`config.mk`:
```
export PLATFORM = ihp-sg13g2
export DESIGN_NAME = frame_buffer_writer
export DESIGN_NICKNAME = d
export VERILOG_FILES = /design/src/rtl/frame_buffer_writer.sv
export SDC_FILE = /design/constraint.sdc
export NUM_CORES = 1
export LEC_CHECK = 0
export ABC_AREA = 1
export ABC_CLOCK_PERIOD_IN_PS = 6100
export BUFFER_PORTS_ARGS = -buffer_cell sg13g2_buf_2
export CORE_MARGIN = 22
export CORE_UTILIZATION = 50
export DETAILED_ROUTE_END_ITERATION = 7
export PLACE_DENSITY = 0.76
export SLEW_MARGIN = 10
export SYNTH_ARGS = -nofsm -noshare
export SYNTH_HDL_FRONTEND = slang
export SYNTH_SLANG_ARGS = --single-unit
```
`constraint.sdc`:
```
create_clock -name clk -period 6.1 [get_ports clk]
set_clock_uncertainty 0.2 [all_clocks]
set_input_delay 0.305 -clock clk [delete_from_list [all_inputs] [get_ports clk]]
set_output_delay 0.305 -clock clk [all_outputs]
set_load 0.01 [all_outputs]
```
`src/rtl/frame_buffer_writer.sv`:
```
// ---------------------------------------------------------------------------
// frame_buffer_writer
//
// Accepts pixels {x, y, color} from a drawing engine, drops off-screen pixels,
// buffers on-screen pixels in a small FIFO and emits frame buffer writes
// through a single output register that holds while the memory stalls.
//
// Optional feature macro: FB_WRITER_CLIP_COUNT_EN
//   defined   -> clipped_count counts dropped pixels, saturating at 16'hFFFF
//   undefined -> clipped_count is tied to 0 and no counter exists
//
// Ports
//   clk            in   system clock, rising edge
//   reset          in   synchronous, active-high
//   xDraw/yDraw    in   11-bit pixel coordinates
//   color_in       in   3-bit pixel color
//   pix_valid      in   pixel present
//   pix_ready      out  a pixel can be accepted (FIFO not full)
//   fb_addr        out  19-bit frame buffer word address (y*SCREEN_W + x)
//   fb_data        out  3-bit color to write
//   fb_we          out  write request
//   fb_busy        in   memory stall; write not taken this cycle
//   clipped_count  out  number of off-screen pixels dropped
//   idle           out  FIFO empty and no write pending
// ---------------------------------------------------------------------------
module frame_buffer_writer #(
    parameter int SCREEN_W   = 640,
    parameter int SCREEN_H   = 480,
    parameter int FIFO_DEPTH = 8
) (
    input  logic        clk,
    input  logic        reset,
    input  logic [10:0] xDraw,
    input  logic [10:0] yDraw,
    input  logic [2:0]  color_in,
    input  logic        pix_valid,
    output logic        pix_ready,
    output logic [18:0] fb_addr,
    output logic [2:0]  fb_data,
    output logic        fb_we,
    input  logic        fb_busy,
    output logic [15:0] clipped_count,
    output logic        idle
);

    localparam int          PW        = (FIFO_DEPTH > 1) ? $clog2(FIFO_DEPTH) : 1;
    localparam logic [PW:0] DEPTH_CNT = (PW+1)'(FIFO_DEPTH);
    localparam logic [10:0] W11       = 11'(SCREEN_W);
    localparam logic [10:0] H11       = 11'(SCREEN_H);
    localparam logic [18:0] W19       = 19'(SCREEN_W);

    // FIFO entry layout: {x[10:0], y[10:0], color[2:0]}
    logic [24:0]   r_mem [FIFO_DEPTH];
    logic [PW-1:0] r_wr_ptr;
    logic [PW-1:0] r_rd_ptr;
    logic [PW:0]   r_count;

    logic          r_out_valid;
    logic [18:0]   r_addr;
    logic [2:0]    r_data;

    logic          w_full;
    logic          w_empty;
    logic          w_accept;
    logic          w_onscreen;
    logic          w_push;
    logic          w_pop;
    logic [24:0]   w_head;
    logic [10:0]   w_head_x;
    logic [10:0]   w_head_y;
    logic [2:0]    w_head_c;
    logic [18:0]   w_addr;

    assign w_full     = (r_count == DEPTH_CNT);
    assign w_empty    = (r_count == '0);
    assign w_accept   = pix_valid & ~w_full;
    assign w_onscreen = (xDraw < W11) && (yDraw < H11);
    assign w_push     = w_accept & w_onscreen;

    // Load the output register whenever it is free or its write completes now.
    assign w_pop      = ~w_empty & (~r_out_valid | ~fb_busy);

    assign w_head     = r_mem[r_rd_ptr];
    assign w_head_x   = w_head[24:14];
    assign w_head_y   = w_head[13:3];
    assign w_head_c   = w_head[2:0];

    // Widen before multiplying so y*SCREEN_W does not wrap at 11 bits.
    assign w_addr     = ({8'd0, w_head_y} * W19) + {8'd0, w_head_x};

    always_ff @(posedge clk) begin
        if (w_push) begin
            r_mem[r_wr_ptr] <= {xDraw, yDraw, color_in};
        end
    end

    always_ff @(posedge clk) begin
        if (reset) begin
            r_wr_ptr <= '0;
            r_rd_ptr <= '0;
            r_count  <= '0;
        end else begin
            if (w_push) begin
                r_wr_ptr <= r_wr_ptr + 1'b1;
            end
            if (w_pop) begin
                r_rd_ptr <= r_rd_ptr + 1'b1;
            end
            case ({w_push, w_pop})
                2'b10:   r_count <= r_count + 1'b1;
                2'b01:   r_count <= r_count - 1'b1;
                default: r_count <= r_count;
            endcase
        end
    end

    always_ff @(posedge clk) begin
        if (reset) begin
            r_out_valid <= 1'b0;
            r_addr      <= '0;
            r_data      <= '0;
        end else if (w_pop) begin
            r_out_valid <= 1'b1;
            r_addr      <= w_addr;
            r_data      <= w_head_c;
        end else if (r_out_valid && !fb_busy) begin
            r_out_valid <= 1'b0;
        end
    end

`ifdef FB_WRITER_CLIP_COUNT_EN
    logic        w_clip;
    logic [15:0] r_clip_cnt;

    assign w_clip = w_accept & ~w_onscreen;

    always_ff @(posedge clk) begin
        if (reset) begin
            r_clip_cnt <= '0;
        end else if (w_clip && (r_clip_cnt != 16'hFFFF)) begin
            r_clip_cnt <= r_clip_cnt + 16'd1;
        end
    end

    assign clipped_count = r_clip_cnt;
`else
    assign clipped_count = 16'd0;
`endif

    assign pix_ready = ~w_full;
    assign fb_we     = r_out_valid;
    assign fb_addr   = r_addr;
    assign fb_data   = r_data;
    assign idle      = w_empty & ~r_out_valid;

endmodule

```
==> results.toml, run 1 <==
[clock_tree]
clock_path_buffers = 3
cts_tree = "done"
clk_pin_slew_ns = 0.02
cts_root_buf = "buf_8"
numCtsBuffers = 39
cts.sinks = 236
h-tree-depth = 3
postCtsResizedCells = 0
clk_latency_ns = 0.29

[hold_path]
hp-class = "in -> reg"

[sta]
finalSetupTns_ns = 0
tightest_slew_ns = 0.5332
relSlewSlack = 0.7873
slew_violations = 0
drv_fanout = 0
setup_viol = 0
max_freq_mhz = 313.7
fin_crit_ns = 3.188
hold_viol = 0
rsz0062_at_grt = "no"
timing.final.crit_share = 0.5226
fin_ws_ns = 2.912

[drt]
wl_metal3_um = 16240
wl_metal2_um = 21650
route.metal4.wl_um = 1290
firstDrtPassIters = 8
drt-total-wl_um = 39180
drt_iter0_drc = 530
drc = 0
wire_per_inst_um = 22.22
via_per_inst = 5.470
dr_total_vias = 9644
routed.top_layer = "Metal5"
ant_nets = 0

[logic_synthesis]
synth_compound_area_frac = 0.1591
synth_cell_types = 32
synth_comb_area_leader = "simple AND/OR/NAND/NOR gates"
mappedNetlistArea_um2 = 21290
yosysSeqAreaShare = 0.5429
avgSynthCellArea_um2 = 15.33
netlist_instances = 1389
synth.area.top_cells = "dfrbpq_1 54%, o21ai_1 10%, nand2_1 8.9%"
synthSimpleGateAreaFrac = 0.1899
synth_mux_area_frac = 0.0008521
synth_xor_area_frac = 0.02113
synthDominantCellAreaShare = 0.5429
yosys_warnings = 1
synth_seq_cells = 236
synth.largest_area_cell = "dfrbpq_1"

[setup_path]
endpoint_kind = "flip-flop"
cp.required_ns = 6.06
start_kind = "primary input"
path_max_fanout = 8
criticalPathCategory = "in -> reg"
worstPathArrival_ns = 3.14

[layout]
areaGrowthSynthToFinish_pct = 18.94
fillers = 2233
final_util = 0.6026
drive_gt1_frac = 0.06920
nets = 1791
insertedDiodeCount = 0

[floorplan]
fp.dieH_um = 250.4
placementRows = 54
coreArea_um2 = 42030
dieArea_um2 = 62680
initial_utilization = 0.5066
die_width_um = 250.4
taps = 0
ios = 70

[placed_design]
dp_hpwl_um = 30380
place_ws_ns = 3.060
portBuffers = 53
finalWeightedCongestion = 0.4826

[pwr]
peakVddDrop_mv = 17.64
power.leakage_nw = 1178
cellPowerDensity_nw_per_um2 = 201.6

[global_route]
grt_max_degree = 9
antenna_found_initial = 0
grt_pass1_vias = 9536
grt_pass1_wl_um = 61850
grt_overflow_total = 0
grt_use_total = 0.08297

[flow_run]
maxCapViolCount = 0

[outcome]
status = "finished clean"
-- area by class of cell --
class | instances | area, um^2 | area share
sequential | 236 | 11560 | 0.4565
multi-input combinational | 910 | 7900 | 0.3119
tie | 252 | 1829 | 0.07221
clock buffer | 41 | 1664 | 0.06569
timing repair buffer | 184 | 1586 | 0.06261
inverter | 139 | 776.6 | 0.03066
clock inverter | 1 | 10.89 | 0.0004298
-- Yosys cell counts --
| cell | number |
|---|---|
| and2_1 | 5 |
| buf_1 | 79 |
| buf_2 | 8 |
| inv_8 | 1 |
| tiehi | 1 |
| buf_4 | 5 |
| inv_2 | 1 |
| nand2b_1 | 44 |
| a21oi_1 | 122 |
| nor2_2 | 6 |
| xnor2_1 | 18 |
| nand4_1 | 2 |
| nor2b_2 | 4 |
| nor2_1 | 71 |
| buf_16 | 4 |
| dfrbpq_1 | 236 |
| xor2_1 | 13 |
| mux2_1 | 1 |
| inv_4 | 1 |
| buf_8 | 6 |
| a22oi_1 | 5 |
| nor3_1 | 8 |
| inv_1 | 136 |
| nand2_2 | 14 |
| nor2b_1 | 13 |
| nor4_1 | 1 |
| tielo | 1 |
| nand2_1 | 261 |
| o21ai_1 | 244 |
| nand3_1 | 75 |
| or2_1 | 2 |
| a21o_1 | 1 |
-- routing by layer --
layer,vias up,track usage
Metal5,-,0
Metal4,2,0.0009863
Metal2,4250,0.2188
Metal1,5167,-
Metal3,225,0.1229
-- flip-flops by register name, indices dropped and copies added, names as in the netlist, named ones only --
| register | flops |
|---|---|
| fb_addr | 19 |
| fb_data | 3 |
| fb_we | 1 |
| r_count | 4 |
| r_mem | 200 |
| r_rd_ptr | 3 |
| r_wr_ptr | 3 |
-- what timing repair did --
| action | 4_1_cts | 5_1_grt |
|---|---|---|
| hold endpoints to repair | 34 | 0 |
| hold buffers | 17 | 0 |
| setup buffers | 0 | 0 |
-- cells in the final DEF, fill, tap and decap left out --
cell type / count
a21o_1: 1
a21oi_1: 122
a22oi_1: 5
and2_1: 5
buf_1: 114
buf_16: 32
buf_2: 53
buf_8: 9
dfrbpq_1: 236
dlygate4sd3_1: 17
inv_1: 136
inv_2: 1
inv_4: 2
inv_8: 1
mux2_1: 1
nand2_1: 261
nand2_2: 14
nand2b_1: 44
nand3_1: 75
nand4_1: 2
nor2_1: 71
nor2_2: 6
nor2b_1: 13
nor2b_2: 4
nor3_1: 8
nor4_1: 1
o21ai_1: 244
or2_1: 2
tiehi: 236
tielo: 16
xnor2_1: 18
xor2_1: 13
-- critical path, stage by stage --
cell and delay [ns]:
dlygate4sd3_1 0.36, buf_2 0.08, inv_1 0.14, a21oi_1 0.14, nor4_1 0.31, inv_1 0.13
nor2_1 0.17, inv_1 0.09, nor3_1 0.37, buf_1 0.30, buf_1 0.22, buf_1 0.20
buf_1 0.20, nand2_1 0.08, o21ai_1 0.04
-- worst paths after layout --
check	start	endpoint	slack (ns)	depth (start not counted)
worst max-delay path	xDraw[8]	r_mem[1][5]	2.91	15
worst min-delay path	yDraw[0]	r_mem[1][3]	0.01	3
worst min register to register	r_mem[1][13]	r_mem[1][13]	0.07	2
worst max register to register	flip-flop	fb_addr[18]	3.05	29
-- stage by stage --
step / instances / area [um^2] / hold slack (ns) / total power (W)
after floorplan: 1639 / 23110 / 0.05403 / 0.003429
after global placement: 1704 / 23370 / 0.06337 / 0.003752
after detailed placement: 1704 / 23370 / 0.06834 / 0.003784
after CTS: 1763 / 25330 / 0.002883 / 0.005127
after global routing: 1763 / 25330 / 0.003585 / 0.005372
final: 1763 / 25330 / 0.01393 / 0.005105
-- logic make-up after synthesis --
logic type	Yosys count
simple gates	506
compound gates	372
buf+inv	241
flops	236
xor+xnor	31
other cells	2
mux	1
-- where the power goes --
part	switching (W)	total [W]	internal, W
registers	0.0000575	0.00232	0.00227
logic	0.000897	0.00146	0.000558
clock network	0.000456	0.00133	0.000871
total	0.00141	0.00511	0.00369
Power figures use the tool's default switching activity.
==> run 2: changes to the inputs <==
--- a/config.mk
+++ b/config.mk
@@ -6,7 +6,7 @@
 export NUM_CORES = 1
 export LEC_CHECK = 0
 export ABC_AREA = 1
-export ABC_CLOCK_PERIOD_IN_PS = 6100
+export ABC_CLOCK_PERIOD_IN_PS = 3300
 export BUFFER_PORTS_ARGS = -buffer_cell sg13g2_buf_2
 export CORE_MARGIN = 22
 export CORE_UTILIZATION = 50
==> constraint.sdc (replaced) <==
create_clock -name clk -period 3.3 [get_ports clk]
set_clock_uncertainty 0.2 [all_clocks]
set_input_delay 0.165 -clock clk [delete_from_list [all_inputs] [get_ports clk]]
set_output_delay 0.165 -clock clk [all_outputs]
set_load 0.01 [all_outputs]
==> run 2 against run 1 <==
Effect of this change: die area unchanged; power up 86%; highest routed layer is now Metal4; largest power group unchanged; sequential power up 85%.
==> results.toml, run 2 (synthesis gave the netlist of run 1 again) <==
[pwr]
cellPowerDensity_nw_per_um2 = 371.8
power.leakage_nw = 1174
finalPower_w = 0.009483
peakVddDrop_mv = 13.08

[layout]
fillers = 2195
multiInputGateArea_um2 = 7900
largest-register = "r_mem"
layout_commonest_cell = "nand2_1"
layout_common_cells = "261 x nand2_1, 244 x o21ai_1, 236 x dfrbpq_1, 236 x tiehi, 136 x inv_1"
nets = 1804
regArea_um2 = 11560
largest_register_ffs = 200
insertedDiodeCount = 0
areaGrowthSynthToFinish_pct = 19.77
drive_gt1_frac = 0.07264

[global_route]
grt_pass1_vias = 9771
antenna_found_initial = 0
grt_use_metal3 = 0.1289
grt_pass1_wl_um = 63810
globalRoutemetal4Util = 0
grt_max_degree = 9
use_metal2 = 0.2266
grt-busiest-layer = "Metal2"
grt_use_total = 0.08617
grt_overflow_total = 0

[setup_path]
slowest_delay_ns = 0.31
crit_family = "simple AND/OR/NAND/NOR gates"
cp_common_cell = "nand2_2"
path_buf_inv = 3
path_max_fanout = 8
start_kind = "flip-flop"
endpoint_kind = "flip-flop"
worstPathArrival_ns = 2.70
path_cells = "buf_1, buf_2, nand2_1, o21ai_1, a22oi_1, o21ai_1, xnor2_1, xor2_1, nand2_2, nand2_2, nand2_2, nand2_2, xor2_1, nand2_2, nor2_2, nor2b_2, inv_1, nand2_1, nand2_1, nor2b_2, nor2b_2"
criticalPathCategory = "reg -> reg"
slowest_stage = "dfrbpq_1"
cp.required_ns = 3.28

[clock_tree]
numCtsBuffers = 39
cts_tree = "done"
cts_root_buf = "buf_8"
h-tree-depth = 3
clock_path_buffers = 3
clk_latency_ns = 0.29
postCtsResizedCells = 0
clk_pin_slew_ns = 0.03
cts.sinks = 236

[floorplan]
ios = 70
initial_utilization = 0.5066
dieArea_um2 = 62680
coreArea_um2 = 42030
die_width_um = 250.4
fp.dieH_um = 250.4
placementRows = 54
taps = 0

[sta]
fin_crit_ns = 2.729
max_freq_mhz = 366.5
relSlewSlack = 0.7403
finalSetupTns_ns = 0
rsz0062_at_grt = "no"
hold_viol = 0
slew_violations = 0
timing.final.crit_share = 0.8268
drv_fanout = 0
tightest_slew_ns = 0.6511
setup_viol = 0

[placed_design]
dp_hpwl_um = 30940
finalWeightedCongestion = 0.4883
portBuffers = 53

[drt]
drt_iter0_drc = 462
route.metal4.wl_um = 1653
wl_metal2_um = 21830
wire_per_inst_um = 22.70
dr_total_vias = 9772
via_per_inst = 5.502
drc = 0
drt-total-wl_um = 40320
ant_nets = 0
firstDrtPassIters = 4
wl_metal3_um = 16840

[hold_path]
hp-class = "in -> reg"

[flow_run]
maxCapViolCount = 0

[outcome]
status = "finished clean"
==> run 2: where the power goes <==
part / switching (W) / internal [W]
Sequential: 0.000106 / 0.00419
Combinational: 0.00170 / 0.00103
Clock: 0.000848 / 0.00161
Total: 0.00265 / 0.00683
==> run 2: through the flow <==
step	cell area, um^2	cells	setup slack, ns	util	hold slack, ns
4_1_cts	25500	1776	0.5737	0.6068	0.01604
6_report	25500	1776	0.5714	0.6068	0.04069
5_1_grt	25500	1776	0.3352	0.6068	0.04719
3_5_place_dp	23440	1710	0.6222	0.5576	0.06965
2_1_floorplan	23110	1639	1.093	-	0.05403
3_3_place_gp	23440	1710	0.6489	0.5576	0.06541
==> run 2: final timing paths <==
kind | startpoint | to | slack [ns] | depth (start not counted)
setup / recovery | flip-flop | fb_addr[18] | 0.57 | 21
hold / removal | yDraw[9] | r_wr_ptr[0] | 0.04 | 5
setup reg to reg | flip-flop | fb_addr[18] | 0.57 | 21
hold reg to reg | r_mem[7][13] | r_mem[7][13] | 0.08 | 1
==> run 2: layout make-up <==
cell class,count,share of cell area
multi-input combinational,910,0.3098
timing repair buffer,197,0.06908
sequential,236,0.4533
inverter,139,0.03045
clock buffer,41,0.06524
tie,252,0.07171
clock inverter,1,0.0004269
==> run 2: repair_timing <==
item	in CTS	in global routing
setup buffers	0	0
hold buffers	24	0
endpoints found under the hold margin	155	0
setup endpoints to repair	0	0
==> run 2: metal layers <==
| metal | vias up | share of wire |
|---|---|---|
| Metal2 | 4324 | 0.54 |
| Metal5 | - | 0 |
| Metal3 | 258 | 0.42 |
| Metal1 | 5190 | - |
| Metal4 | 0 | 0.041 |
==> run 2: worst reg2reg max path, stage delays in order (launching register included) <==
cell      delay (ns)
dfrbpq_1        0.31
buf_1           0.23
buf_2           0.18
nand2_1         0.07
o21ai_1         0.05
a22oi_1         0.07
o21ai_1         0.25
xnor2_1         0.18
xor2_1          0.20
nand2_2         0.08
nand2_2         0.05
nand2_2         0.05
nand2_2         0.04
xor2_1          0.15
nand2_2         0.09
nor2_2          0.07
nor2b_2         0.12
inv_1           0.04
nand2_1         0.04
nand2_1         0.06
nor2b_2         0.06
nor2b_2         0.03
==> run 3: changes to the inputs <==
--- a/config.mk
+++ b/config.mk
@@ -5,13 +5,13 @@
 export SDC_FILE = /design/constraint.sdc
 export NUM_CORES = 1
 export LEC_CHECK = 0
-export ABC_AREA = 1
-export ABC_CLOCK_PERIOD_IN_PS = 3300
+export ABC_AREA = 0
+export ABC_CLOCK_PERIOD_IN_PS = 2200
 export BUFFER_PORTS_ARGS = -buffer_cell sg13g2_buf_2
 export CORE_MARGIN = 22
 export CORE_UTILIZATION = 50
 export DETAILED_ROUTE_END_ITERATION = 7
-export PLACE_DENSITY = 0.76
+export PLACE_DENSITY = 0.79
 export SLEW_MARGIN = 10
 export SYNTH_ARGS = -nofsm -noshare
 export SYNTH_HDL_FRONTEND = slang
==> constraint.sdc (replaced) <==
create_clock -name clk -period 2.2 [get_ports clk]
set_clock_uncertainty 0.2 [all_clocks]
set_input_delay 0.11 -clock clk [delete_from_list [all_inputs] [get_ports clk]]
set_output_delay 0.11 -clock clk [all_outputs]
set_load 0.01 [all_outputs]
==> run 3 against run 2 <==
Effect of this change: the run now ends with negative setup slack unresolved; count of clock-buffer cells in the layout unchanged; flip-flop and latch count unchanged; sequential power up 51%; register-to-register slack worse by 0.68 ns; non-clock buffer count grew 51; synthesized cell count shrank 33%; power grew 46%; global-route usage down 0.79 points; critical path depth decreased by 8; final cell count down 24%; critical path type unchanged.
==> results.toml, run 3 <==
[outcome]
status = "complete, but fails checks"
violations = "negative setup slack"

[setup_path]
cp.required_ns = 2.17
r2r-end = "fb_addr[16]"
crit_family = "multiplexers"
start_kind = "flip-flop"
worstPathArrival_ns = 2.27
slowest_delay_ns = 0.23
r2r_slack_ns = -0.10
endpoint_kind = "flip-flop"
path_cells = "buf_8, mux4_1, mux2_2, buf_1, o21ai_1, a221oi_1, buf_2, nor4_2, nor4_2, or3_1, a221oi_1, mux2_1, o21ai_1"
reg2reg_depth = 13
slowest_stage = "dfrbpq_2"
path_max_fanout = 5
path_buf_inv = 3
criticalPathCategory = "reg -> reg"

[placed_design]
dp_cells = 1266
dp_hpwl_um = 26920
portBuffers = 53
finalWeightedCongestion = 0.5012

[logic_synthesis]
yosysSeqAreaShare = 0.5458
synthDominantCellAreaShare = 0.5458
netlist_instances = 925
yosys_warnings = 1
synth.largest_area_cell = "dfrbpq_1"
synth_most_common_cell = "dfrbpq_1"
avgSynthCellArea_um2 = 22.90
yosys-top-cells-count = "236 x dfrbpq_1, 201 x mux2_1, 91 x buf_1"
synth_cell_types = 33
mappedNetlistArea_um2 = 21180
synth.area.top_cells = "dfrbpq_1 55%, mux2_1 17%, mux4_1 9.0%"
ys.flop_type = "dfrbpq_1"
synth_seq_cells = 236

[drt]
via_per_inst = 5.700
firstDrtPassIters = 4
drc = 0
drt_iter0_drc = 382
drt-total-wl_um = 36570
wire_per_inst_um = 27.03
dr_total_vias = 7712
ant_nets = 0

[floorplan]
taps = 0
dieArea_um2 = 62410
fp.dieH_um = 249.8
placementRows = 54
initial_utilization = 0.5051
coreArea_um2 = 41930
die_width_um = 249.8
ios = 70

[pwr]
switchingPower_w = 0.003143
power_frac_seq = 0.469
p_comb_frac = 0.266
power.leakage_nw = 1171
peakVddDrop_mv = 8.635
p_int_w = 0.01065
sw_frac_of_total = 0.2278
finalPower_w = 0.01380
pwr-share-clk = 0.265
cellPowerDensity_nw_per_um2 = 524.2

[global_route]
grt_use_total = 0.07828
grt_pass1_wl_um = 56810
grt_pass1_vias = 8236
antenna_found_initial = 0
grt_overflow_total = 0
grt_max_degree = 9

[layout]
largest_register_ffs = 200
largest-register = "r_mem"
stdcell_count = 1353
layout_commonest_cell = "tiehi"
layout_common_cells = "236 x tiehi, 235 x dfrbpq_1, 196 x mux2_1"
final_util = 0.6277
insertedDiodeCount = 0
fillers = 1909
nets = 1381
areaGrowthSynthToFinish_pct = 24.28
drive_gt1_frac = 0.1293

[sta]
tightest_slew_ns = 0.4011
timing.final.crit_share = 1.047
slew_violations = 0
finalSetupTns_ns = -0.3617
fin_crit_ns = 2.304
fin_ws_ns = -0.1041
worst_hold_slack_ns = 0.04344
setup_viol = 6
rsz0062_at_grt = "yes"
drv_fanout = 0
relSlewSlack = 0.8400
max_freq_mhz = 434.0
hold_viol = 0

[hold_path]
min_path_cells = 5
holdPathEnd = "r_wr_ptr[0]"
hp-class = "in -> reg"
min-delay-start = "xDraw[10]"

[clock_tree]
cts_root_buf = "buf_8"
clk_pin_slew_ns = 0.02
h-tree-depth = 3
cts_tree = "done"
clk_latency_ns = 0.30
numCtsBuffers = 39
clock_path_buffers = 3
cts.sinks = 236

[flow_run]
maxCapViolCount = 0
## run 3: cell count changes after synthesis, moves of 8 or more
cell | before | now
nor2_1 | 71 | 61
mux2_1 | 1 | 201
inv_1 | 136 | 12
a21oi_1 | 122 | 23
nand3_1 | 75 | 10
nand2_2 | 14 | 0
o21ai_1 | 244 | 25
nand2_1 | 261 | 35
nand2b_1 | 44 | 8
and2_1 | 5 | 22
mux4_1 | 0 | 50
nor3_1 | 8 | 26
buf_1 | 79 | 91
a221oi_1 | 0 | 8
## run 3: per-layer routing
metal	wire length [um]	up-vias	track usage	part of all wire
Metal2	19350	3494	0.1936	0.53
Metal1	-	4089	-	-
Metal4	691	4	0.0004237	0.019
Metal3	16520	125	0.1264	0.45
Metal5	4	-	0	0.00011
## run 3: cell families (layout without fill, tap and decap cells)
group	after synthesis	after routing	share of synthesized area
AO/OA/AOI/OAI	66	66	0.03177
XOR/XNOR	33	33	0.02261
buffers and inverters	124	302	0.04891
flip-flops	236	236	0.5458
multiplexers	251	251	0.2621
other	2	252	0.0006853
AND/OR/NAND/NOR	213	213	0.08806
## run 3: area by class of cell
| type | count | area, um^2 | area share |
|---|---|---|---|
| clock buffers | 41 | 1664 | 0.06321 |
| clock inverters | 1 | 10.89 | 0.0004136 |
| inverters | 12 | 68.95 | 0.002619 |
| multi-input cells | 563 | 8684 | 0.3299 |
| flip-flops and latches | 236 | 11560 | 0.4393 |
| tie cells | 252 | 1829 | 0.06948 |
| repair buffers | 248 | 2504 | 0.09512 |
## run 3: timing repair
item / CTS / global route
gates resized for setup: 29 / 9
setup buffers: 23 / 2
pin swaps: 22 / 10
endpoints found under the setup margin: 6 / 8
endpoints found under the hold margin: 174 / 0
hold buffers: 23 / 0
## run 3: tightest hold or removal path, delay by kind of cell
kind / cells / cell delay (ns)
simple gates: 3 / 0.27
compound gates: 1 / 0.06
buf+inv: 1 / 0.05
## run 3: metrics by stage
| stage | instance area, um^2 | setup WS [ns] |
|---|---|---|
| 3_3_place_gp | 23910 | -0.05179 |
| 4_1_cts | 26270 | -0.06454 |
| 2_1_floorplan | 23000 | -0.009978 |
| 5_1_grt | 26320 | -0.2303 |
| 6_report | 26320 | -0.1041 |
| 3_5_place_dp | 23910 | -0.1561 |
## run 3: power by group through the flow
stage                     registers (W)  clock network, W  logic (W)
after CTS                       0.00647           0.00369    0.00358
after detailed placement        0.00651                 0    0.00334
final                           0.00647           0.00366    0.00367
after global routing            0.00649           0.00384    0.00399
after floorplan                 0.00649                 0    0.00247
after global placement          0.00650                 0    0.00328
## run 3: worst max-delay path by stage
stage               depth (start not counted)  startpoint  slack, ns           to
finish                                     13   flip-flop      -0.10  fb_addr[16]
detailed placement                         11   flip-flop      -0.16  fb_addr[16]
global placement                           12   flip-flop      -0.05  fb_addr[16]
floorplan                                  14   flip-flop      -0.01  fb_addr[16]
global route                               13   flip-flop      -0.23  fb_addr[16]
CTS                                        13   flip-flop      -0.06  fb_addr[16]
